File: config.mk
export PLATFORM = ihp-sg13g2
export DESIGN_NAME = md_issue_ctrl
export DESIGN_NICKNAME = d
export VERILOG_FILES = /design/src/rtl/md_pkg.sv /design/src/rtl/md_countdown.sv /design/src/rtl/md_issue_ctrl.sv
export SDC_FILE = /design/constraint.sdc
export NUM_CORES = 1
export LEC_CHECK = 0
export BUFFER_PORTS_ARGS = -buffer_cell sg13g2_buf_2
export CAP_MARGIN = 40
export CELL_PAD_IN_SITES_DETAIL_PLACEMENT = 0
export CELL_PAD_IN_SITES_GLOBAL_PLACEMENT = 2
export CORE_AREA = 18 18 81 84
export CTS_BUF_LIST = sg13g2_buf_8
export DETAILED_ROUTE_END_ITERATION = 10
export DIE_AREA = 0 0 99 102
export PLACE_DENSITY = 0.79
export SLEW_MARGIN = 10
export SYNTH_ARGS = -nofsm -noshare
export SYNTH_HDL_FRONTEND = slang
export SYNTH_SLANG_ARGS = --single-unit
File: constraint.sdc
create_clock -name clk -period 1.2 [get_ports clk]
set_input_delay 0.12 -clock clk [delete_from_list [all_inputs] [get_ports clk]]
set_output_delay 0.12 -clock clk [all_outputs]
set_load 0.005 [all_outputs]
File: src/rtl/md_pkg.sv
// rtl/md_pkg.sv - shared multiply/divide op encodings and latency defaults
//
// Purpose: op enum shared by the decoder, md_issue_ctrl and the MD datapath,
// controller state enum, default busy-cycle counts and op-class helpers.
// Ports: none (package).
package md_pkg;

  typedef enum logic [2:0] {
    MD_NONE  = 3'd0,
    MD_MULT  = 3'd1,
    MD_MULTU = 3'd2,
    MD_DIV   = 3'd3,
    MD_DIVU  = 3'd4,
    MD_MTHI  = 3'd5,
    MD_MTLO  = 3'd6
  } md_op_e;

  typedef enum logic [1:0] {
    ST_IDLE = 2'd0,
    ST_MUL  = 2'd1,
    ST_DIV  = 2'd2
  } md_state_e;

  localparam int MULT_CYCLES_DEF = 5;
  localparam int DIV_CYCLES_DEF  = 10;

  function automatic logic op_is_mul(input logic [2:0] op);
    return (op == MD_MULT) || (op == MD_MULTU);
  endfunction

  function automatic logic op_is_div(input logic [2:0] op);
    return (op == MD_DIV) || (op == MD_DIVU);
  endfunction

endpackage

File: src/rtl/md_countdown.sv
// rtl/md_countdown.sv - loadable down-counter for MD operation latency
//
// Purpose: holds the busy cycles left for the operation in flight.
// Ports:
//   clk      in  clock, rising edge
//   reset    in  asynchronous active-low reset (count -> 0)
//   load     in  load load_val this edge (wins over dec)
//   load_val in  value to load
//   dec      in  decrement this edge (saturates at 0)
//   count    out current count
//   is_one   out count == 1
//   is_zero  out count == 0
module md_countdown #(
  parameter int CNT_W = 4
) (
  input  logic             clk,
  input  logic             reset,
  input  logic             load,
  input  logic [CNT_W-1:0] load_val,
  input  logic             dec,
  output logic [CNT_W-1:0] count,
  output logic             is_one,
  output logic             is_zero
);

  localparam logic [CNT_W-1:0] ONE = CNT_W'(1);

  always_ff @(posedge clk or negedge reset) begin
    if (!reset) begin
      count <= '0;
    end else if (load) begin
      count <= load_val;
    end else if (dec && !is_zero) begin
      count <= count - ONE;
    end
  end

  assign is_one  = (count == ONE);
  assign is_zero = (count == '0);

endmodule

File: src/rtl/md_issue_ctrl.sv
// rtl/md_issue_ctrl.sv - issue/latency/commit sequencer for the MD unit
//
// Purpose: launches E-stage mult/div/mthi/mtlo on the HI/LO datapath, counts
// the fixed latency, signals the HI/LO commit and stalls HI/LO users in D.
// Ports:
//   clk       in  clock, rising edge
//   reset     in  asynchronous active-low reset
//   e_valid   in  E-stage instruction valid
//   e_md_op   in  E-stage MD op (md_op_e)
//   req       in  exception/interrupt request; cancels this cycle's issue
//   d_uses_md in  D-stage instruction touches the MD unit / HI / LO
//   md_go     out one-cycle start pulse for mult/div
//   md_op     out op accompanying md_go / md_wr_* / the in-flight operation
//   md_wr_hi  out write rs into HI this edge (mthi)
//   md_wr_lo  out write rs into LO this edge (mtlo)
//   md_commit out write result into HI/LO this edge
//   busy      out operation in flight
//   remaining out busy cycles left including the current one
//   stall     out hold F/D, bubble into E
module md_issue_ctrl
  import md_pkg::*;
#(
  parameter int MULT_CYCLES = MULT_CYCLES_DEF,
  parameter int DIV_CYCLES  = DIV_CYCLES_DEF,
  parameter int CNT_W       = 4
) (
  input  logic             clk,
  input  logic             reset,
  input  logic             e_valid,
  input  logic [2:0]       e_md_op,
  input  logic             req,
  input  logic             d_uses_md,
  output logic             md_go,
  output logic [2:0]       md_op,
  output logic             md_wr_hi,
  output logic             md_wr_lo,
  output logic             md_commit,
  output logic             busy,
  output logic [CNT_W-1:0] remaining,
  output logic             stall
);

  localparam logic [CNT_W-1:0] MULT_LD = CNT_W'(MULT_CYCLES);
  localparam logic [CNT_W-1:0] DIV_LD  = CNT_W'(DIV_CYCLES);

  md_state_e        state_q, state_d;
  logic [2:0]       op_q;
  logic             issue;
  logic             cnt_load;
  logic [CNT_W-1:0] cnt_val;
  logic             cnt_dec;
  logic [CNT_W-1:0] cnt;
  logic             cnt_is_one;
  logic             cnt_is_zero;

  md_countdown #(.CNT_W(CNT_W)) u_cnt (
    .clk      (clk),
    .reset    (reset),
    .load     (cnt_load),
    .load_val (cnt_val),
    .dec      (cnt_dec),
    .count    (cnt),
    .is_one   (cnt_is_one),
    .is_zero  (cnt_is_zero)
  );

  // Gating with reset keeps every output quiet while reset is held, even if
  // the pipeline still presents a valid op in E.
  assign issue = reset & e_valid & ~req & (state_q == ST_IDLE);

  always_ff @(posedge clk or negedge reset) begin
    if (!reset) begin
      state_q <= ST_IDLE;
      op_q    <= MD_NONE;
    end else begin
      state_q <= state_d;
      if (md_go) begin
        op_q <= e_md_op;
      end
    end
  end

  always_comb begin
    state_d   = state_q;
    md_go     = 1'b0;
    md_wr_hi  = 1'b0;
    md_wr_lo  = 1'b0;
    md_commit = 1'b0;
    md_op     = MD_NONE;
    cnt_load  = 1'b0;
    cnt_val   = '0;
    cnt_dec   = 1'b0;
    case (state_q)
      ST_IDLE: begin
        if (issue) begin
          if (op_is_mul(e_md_op)) begin
            md_go    = 1'b1;
            md_op    = e_md_op;
            cnt_load = 1'b1;
            cnt_val  = MULT_LD;
            state_d  = ST_MUL;
          end else if (op_is_div(e_md_op)) begin
            md_go    = 1'b1;
            md_op    = e_md_op;
            cnt_load = 1'b1;
            cnt_val  = DIV_LD;
            state_d  = ST_DIV;
          end else if (e_md_op == MD_MTHI) begin
            md_wr_hi = 1'b1;
            md_op    = e_md_op;
          end else if (e_md_op == MD_MTLO) begin
            md_wr_lo = 1'b1;
            md_op    = e_md_op;
          end
        end
      end
      ST_MUL, ST_DIV: begin
        // Ops arriving in E here are ignored; the pipeline stall prevents them.
        cnt_dec = 1'b1;
        md_op   = op_q;
        if (cnt_is_one) begin
          md_commit = 1'b1;
          state_d   = ST_IDLE;
        end else if (cnt_is_zero) begin
          // A spent counter in a busy state cannot occur; recover to IDLE
          // without committing anything.
          state_d = ST_IDLE;
        end
      end
      default: begin
        state_d = ST_IDLE;
      end
    endcase
  end

  assign busy      = (state_q != ST_IDLE);
  assign remaining = busy ? cnt : '0;
  assign stall     = d_uses_md & (busy | md_go);

endmodule

==> flow_summary.toml, run 1 <==
[place]
placed_cell_area_um2 = 1357
gp_congestion = 0.5360
post-dp-hpwl_um = 2117
io_buffers = 20

[route]
first_iter_violations = 56
vias = 653
wl_per_cell_um = 22.18
antenna_left = 0
wirelength_um = 2529
firstDrtPassIters = 4
vias_per_cell = 5.728
remaining_drc_errors = 0

[power]
finalPower_mw = 1.526
p_switching_uw = 487.0
p_comb_frac = 0.415
p_per_area_nw_per_um2 = 1065
irDropWorstVdd_mv = 3.663
p_leak_nw = 165.1
p_clk_frac = 0.177
p_int_mw = 1.039
switching_share = 0.3191
p_seq_frac = 0.409

[global_routing]
grt_util_all_layers = 0.03838
grt_pass1_vias = 698
antenna_found_initial = 0
grt_pass1_wl_um = 4341
grt_overflow_total = 0
grt_max_degree = 9

[clock_tree]
clockBufferDepth = 2
cts_hold_buf = 0
clock_latency_ps = 120
root_buffer = "buf_8"
cts_buffers = 3
cts_sinks = 9
cts.clk_slew.worst_paths_ps = 30
htree_levels = 1
cts_setup_buffers = 0
cts_resized = 0
cts_tree = "built"

[finish]
final_cell_area_um2 = 1433
final_core_util = 0.3575
syn_to_final_growth_pct = 21.17
drive_gt1_frac = 0.2105
antenna_cells = 0
fin_nets = 123

[setup_path]
ff2ff_path_depth = 6
startpoint_type = "flip-flop"
crit_path_start = "state_q[0]"
rr_startpoint = "state_q[0]"
crit_type = "reg -> out"
cp-end-kind = "output port"
regToRegSetupSlack_ps = 140
cp.arrival_ps = 970
rr_endpoint = "op_q[1]"
required_ps = 1080
cp-endpoint = "md_op[2]"
critPathMaxFanout = 4

[floorplan]
core_um2 = 4010
dieArea_um2 = 10100
tap_cells = 0
io_pins = 21
initial_core_util = 0.2950
die-width_um = 99
die_y_um = 102
num_rows = 17

[synthesis]
syn_avg_cell_area_um2 = 13.44
synth_cells = 88
seq_area_frac_synth = 0.3727
synth_commonest_cells = "16 x o21ai_1, 9 x dfrbpq_1, 8 x nand2_1, 8 x nor2_1"
yosysTopAreaCellShare = 0.3727
yosys_most_used_dff = "dfrbpq_1"
syn_nets = 96
synth_cell_types = 22
yosysMostFrequentCell = "o21ai_1"
yosysTopAreaCell = "dfrbpq_1"
syn_area_um2 = 1183
synth_area_leaders = "dfrbpq_1 37%, o21ai_1 12%, nand2_1 4.9%, nor2_1 4.9%, xnor2_1 4.9%"
yosysWarningCount = 1
ys_ff_latch = 9

[sta]
slew_violations = 0
skew_ps = 0.6444
rsz0062_at_grt = "no"
finalSetupTns_ps = 0
slew_headroom = 0.8886
drv_fanout = 0
fin_crit_ps = 1095
hold_slack_ps = 173.7
min_period_over_period = 0.9125
setup_viol = 0
fmax_ghz = 0.9133
tightest_slew_ps = 279.4
hold_viol_final = 0

[status]
status = "finished, final reports clean"

[flow_run]
max_cap_viol_count = 0

[worst_hold_path]
hold_class = "in -> async"
==> metrics by stage <==
stage / worst slack, ps / std cells
floorplan: 163.3 / 88
global placement: 186.7 / 110
detailed placement: 146.3 / 110
CTS: 91.40 / 114
global route: 18.45 / 114
finish: 105.0 / 114
==> flip-flops by register name, summed over array words and instances, names as in the netlist <==
name	count
u_cnt.count	4
op_q	3
state_q	2
==> worst min-delay path by stage <==
stage               startpoint  endpoint  slack [ps]
floorplan                reset   op_q[0]         220
global placement         reset   op_q[0]         300
detailed placement       reset   op_q[0]         300
CTS                      reset   op_q[0]         170
global route             reset   op_q[0]         170
finish                   reset   op_q[0]         170
==> routing by layer <==
metal | wire length [µm] | track usage | part of all wire | up-vias
Metal4 | 3 | 0 | 0.0012 | 0
Metal2 | 1344 | 0.09450 | 0.53 | 290
Metal3 | 1181 | 0.06206 | 0.47 | 2
Metal1 | - | - | - | 361
Metal5 | 0 | 0 | 0 | -
==> layout make-up <==
| cell class | instances | area, µm² |
|---|---|---|
| timing repair buffer | 25 | 217.7 |
| fill | 284 | 2576 |
| clock inverter | 1 | 5.443 |
| inverter | 5 | 27.22 |
| multi-input combinational | 71 | 671.3 |
| sequential | 9 | 440.9 |
| clock buffer | 3 | 70.76 |
==> critical path, stage by stage (launching register included) <==
cell and delay (ps):
dfrbpq_1 200, or2_1 160, nor2_1 100, nand2_1 130
o21ai_1 140, buf_2 110
==> layout by cell type (no fill, tap or decap), types with 2 or more instances in the layout <==
cell	count
a22oi_1	3
nand2b_1	5
nor2b_1	2
and2_1	5
or2_1	2
xnor2_1	4
buf_1	5
o21ai_1	16
a21oi_1	5
dfrbpq_1	9
buf_8	3
buf_2	20
nand2_1	8
nor2_1	8
nor3_1	4
inv_1	6
nand3_1	2
==> power groups by stage <==
stage	Clock [mW]	Sequential [mW]	Combinational (mW)
2_1_floorplan	0	0.604	0.424
3_3_place_gp	0	0.621	0.649
3_5_place_dp	0	0.626	0.641
4_1_cts	0.271	0.623	0.644
5_1_grt	0.286	0.635	0.738
6_report	0.269	0.624	0.633
==> cell families (layout without fill, tap and decap cells) <==
group,Yosys count,after routing,share of synthesized area
flip-flops,9,9,0.3727
XOR/XNOR,5,5,0.06136
AO/OA/AOI/OAI,25,25,0.2008
buffers and inverters,8,34,0.05982
AND/OR/NAND/NOR,41,41,0.3052
Note: power is estimated with default switching activity, not from simulation.
==> run 2, diff against run 1 <==
--- a/config.mk
+++ b/config.mk
@@ -6,14 +6,14 @@
 export NUM_CORES = 1
 export LEC_CHECK = 0
 export BUFFER_PORTS_ARGS = -buffer_cell sg13g2_buf_2
-export CAP_MARGIN = 40
+export CAP_MARGIN = 30
 export CELL_PAD_IN_SITES_DETAIL_PLACEMENT = 0
 export CELL_PAD_IN_SITES_GLOBAL_PLACEMENT = 2
 export CORE_AREA = 18 18 81 84
 export CTS_BUF_LIST = sg13g2_buf_8
 export DETAILED_ROUTE_END_ITERATION = 10
 export DIE_AREA = 0 0 99 102
-export PLACE_DENSITY = 0.79
+export PLACE_DENSITY_LB_ADDON = 0.1
 export SLEW_MARGIN = 10
 export SYNTH_ARGS = -nofsm -noshare
 export SYNTH_HDL_FRONTEND = slang
==> run 2 against run 1 <==
Compared with the run above:
- global-route usage rose by 0.29 points
- highest routed layer unchanged
- routed wire length rose by 9.5%
- setup slack improved by 9.5 ps
- sequential share of layout area decreased by 0.15 points
- flip-flop and latch count unchanged
- maximum frequency increased by 0.87%
- final cell count is 0.88% higher
- total power rose by 1.2%
- die area did not move
- via count is 3.1% higher
- critical path depth unchanged
- sequential power about the same
==> flow_summary.toml, run 2 (synthesized netlist as in run 1, its figures left out) <==
[status]
status = "finished, final reports clean"

[clock_tree]
cts.clk_slew.worst_paths_ps = 20
cts_buffers = 3
cts_hold_buf = 0
root_buffer = "buf_8"
cts_sinks = 9
clockBufferDepth = 2
cts_setup_buffers = 0
clock_latency_ps = 130
cts_resized = 0
cts_tree = "built"
htree_levels = 1

[global_routing]
grt_overflow_total = 0
grt_max_degree = 9
grt_pass1_vias = 682
grt_pass1_wl_um = 4384
antenna_found_initial = 0
grt_util_all_layers = 0.04130

[route]
vias_per_cell = 5.852
wirelength_um = 2768
wl_per_cell_um = 24.07
metal3WireLength_um = 1316
firstDrtPassIters = 4
remaining_drc_errors = 0
metal2_length_um = 1373
first_iter_violations = 77
antenna_left = 0
route.metal4.wl_um = 78
vias = 673

[floorplan]
io_pins = 21
core_um2 = 4010
initial_core_util = 0.2950
die-width_um = 99
dieArea_um2 = 10100
tap_cells = 0
num_rows = 17
die_y_um = 102

[sta]
fin_crit_ps = 1085
setup_viol = 0
drv_fanout = 0
rsz0062_at_grt = "no"
skew_ps = 2.735
fmax_ghz = 0.9212
min_period_over_period = 0.9046
finalSetupTns_ps = 0
tightest_slew_ps = 247.4
slew_headroom = 0.9013
hold_viol_final = 0
slew_violations = 0

[power]
irDropWorstVdd_mv = 4.006
finalPower_mw = 1.545
p_per_area_nw_per_um2 = 1072
p_leak_nw = 164.4

[setup_path]
cp-end-kind = "output port"
cp.arrival_ps = 970
path_buf_inv = 1
critPathMaxFanout = 4
cpPeakStageDelay_ps = 190
crit_type = "reg -> out"
required_ps = 1080
crit_family = "simple AND/OR/NAND/NOR gates"
slowest_stage = "dfrbpq_1"
startpoint_type = "flip-flop"
worstPathCellList = "or2_1 -> nor2_1 -> nand2_1 -> o21ai_1 -> buf_2"

[finish]
drive_gt1_frac = 0.2087
layout_top_registers = "u_cnt.count x4, op_q x3, state_q x2"
fin_nets = 124
mostFrequentLayoutCell = "buf_2"
final_cell_mix = "20 x buf_2, 16 x o21ai_1, 9 x dfrbpq_1"
syn_to_final_growth_pct = 21.78
largest_register = "u_cnt.count"
largest_reg_flops = 4
antenna_cells = 0

[flow_run]
max_cap_viol_count = 0

[place]
post-dp-hpwl_um = 2279
io_buffers = 20
gp_congestion = 0.5115

[worst_hold_path]
hold_class = "in -> async"
==> run 2: changes by cell type in the layout (fill, tap and decap cells not counted) <==
cell   delta
buf_1     +1
==> run 2: cell type report <==
class / instances / area [µm²]
sequential: 9 / 440.9
fill: 277 / 2569
multi-input combinational: 71 / 671.3
inverter: 5 / 27.22
timing repair buffer: 26 / 225.0
clock buffer: 3 / 70.76
clock inverter: 1 / 5.443
==> run 2: layer usage <==
metal,share of wire,up-vias,track usage
Metal4,0.028,0,0
Metal1,-,359,-
Metal2,0.50,306,0.1025
Metal3,0.48,8,0.06615
Metal5,0,-,0
==> run 2: where the power goes <==
part	internal, mW	switching (mW)	total [mW]
logic	0.308	0.339	0.648
clock network	0.187	0.0896	0.276
registers	0.545	0.0761	0.621
total	1.04	0.505	1.54
==> run 2: final timing paths <==
check / cells after the start / from / slack (ps) / end
setup / recovery: 5 / state_q[0] / 110 / md_op[2]
hold / removal: 1 / reset / 170 / op_q[1]
setup reg to reg: 6 / state_q[0] / 150 / u_cnt.count[0]
hold reg to reg: 2 / op_q[2] / 330 / op_q[2]
max in group asynchronous: 2 / reset / 730 / u_cnt.count[1]
min in group clk: 3 / e_md_op[0] / 230 / op_q[0]
==> run 2: stage by stage <==
| stage | hold WS, ps | setup slack, ps | area (µm²) | std cells | utilization |
|---|---|---|---|---|---|
| 2_1_floorplan | 217.0 | 163.3 | 1183 | 88 | - |
| 3_3_place_gp | 291.2 | 198.1 | 1364 | 111 | 0.3403 |
| 3_5_place_dp | 293.2 | 156.1 | 1364 | 111 | 0.3403 |
| 4_1_cts | 163.5 | 91.45 | 1441 | 115 | 0.3593 |
| 5_1_grt | 160.6 | 35.51 | 1441 | 115 | 0.3593 |
| 6_report | 166.2 | 114.5 | 1441 | 115 | 0.3593 |
==> run 2: worst reg2reg max path, stage delays in order (launching register included) <==
cell and delay [ps]:
dfrbpq_1 190, or2_1 150, or2_1 180, nor2_2 150, buf_1 120, a221oi_1 80, nor2b_1 60
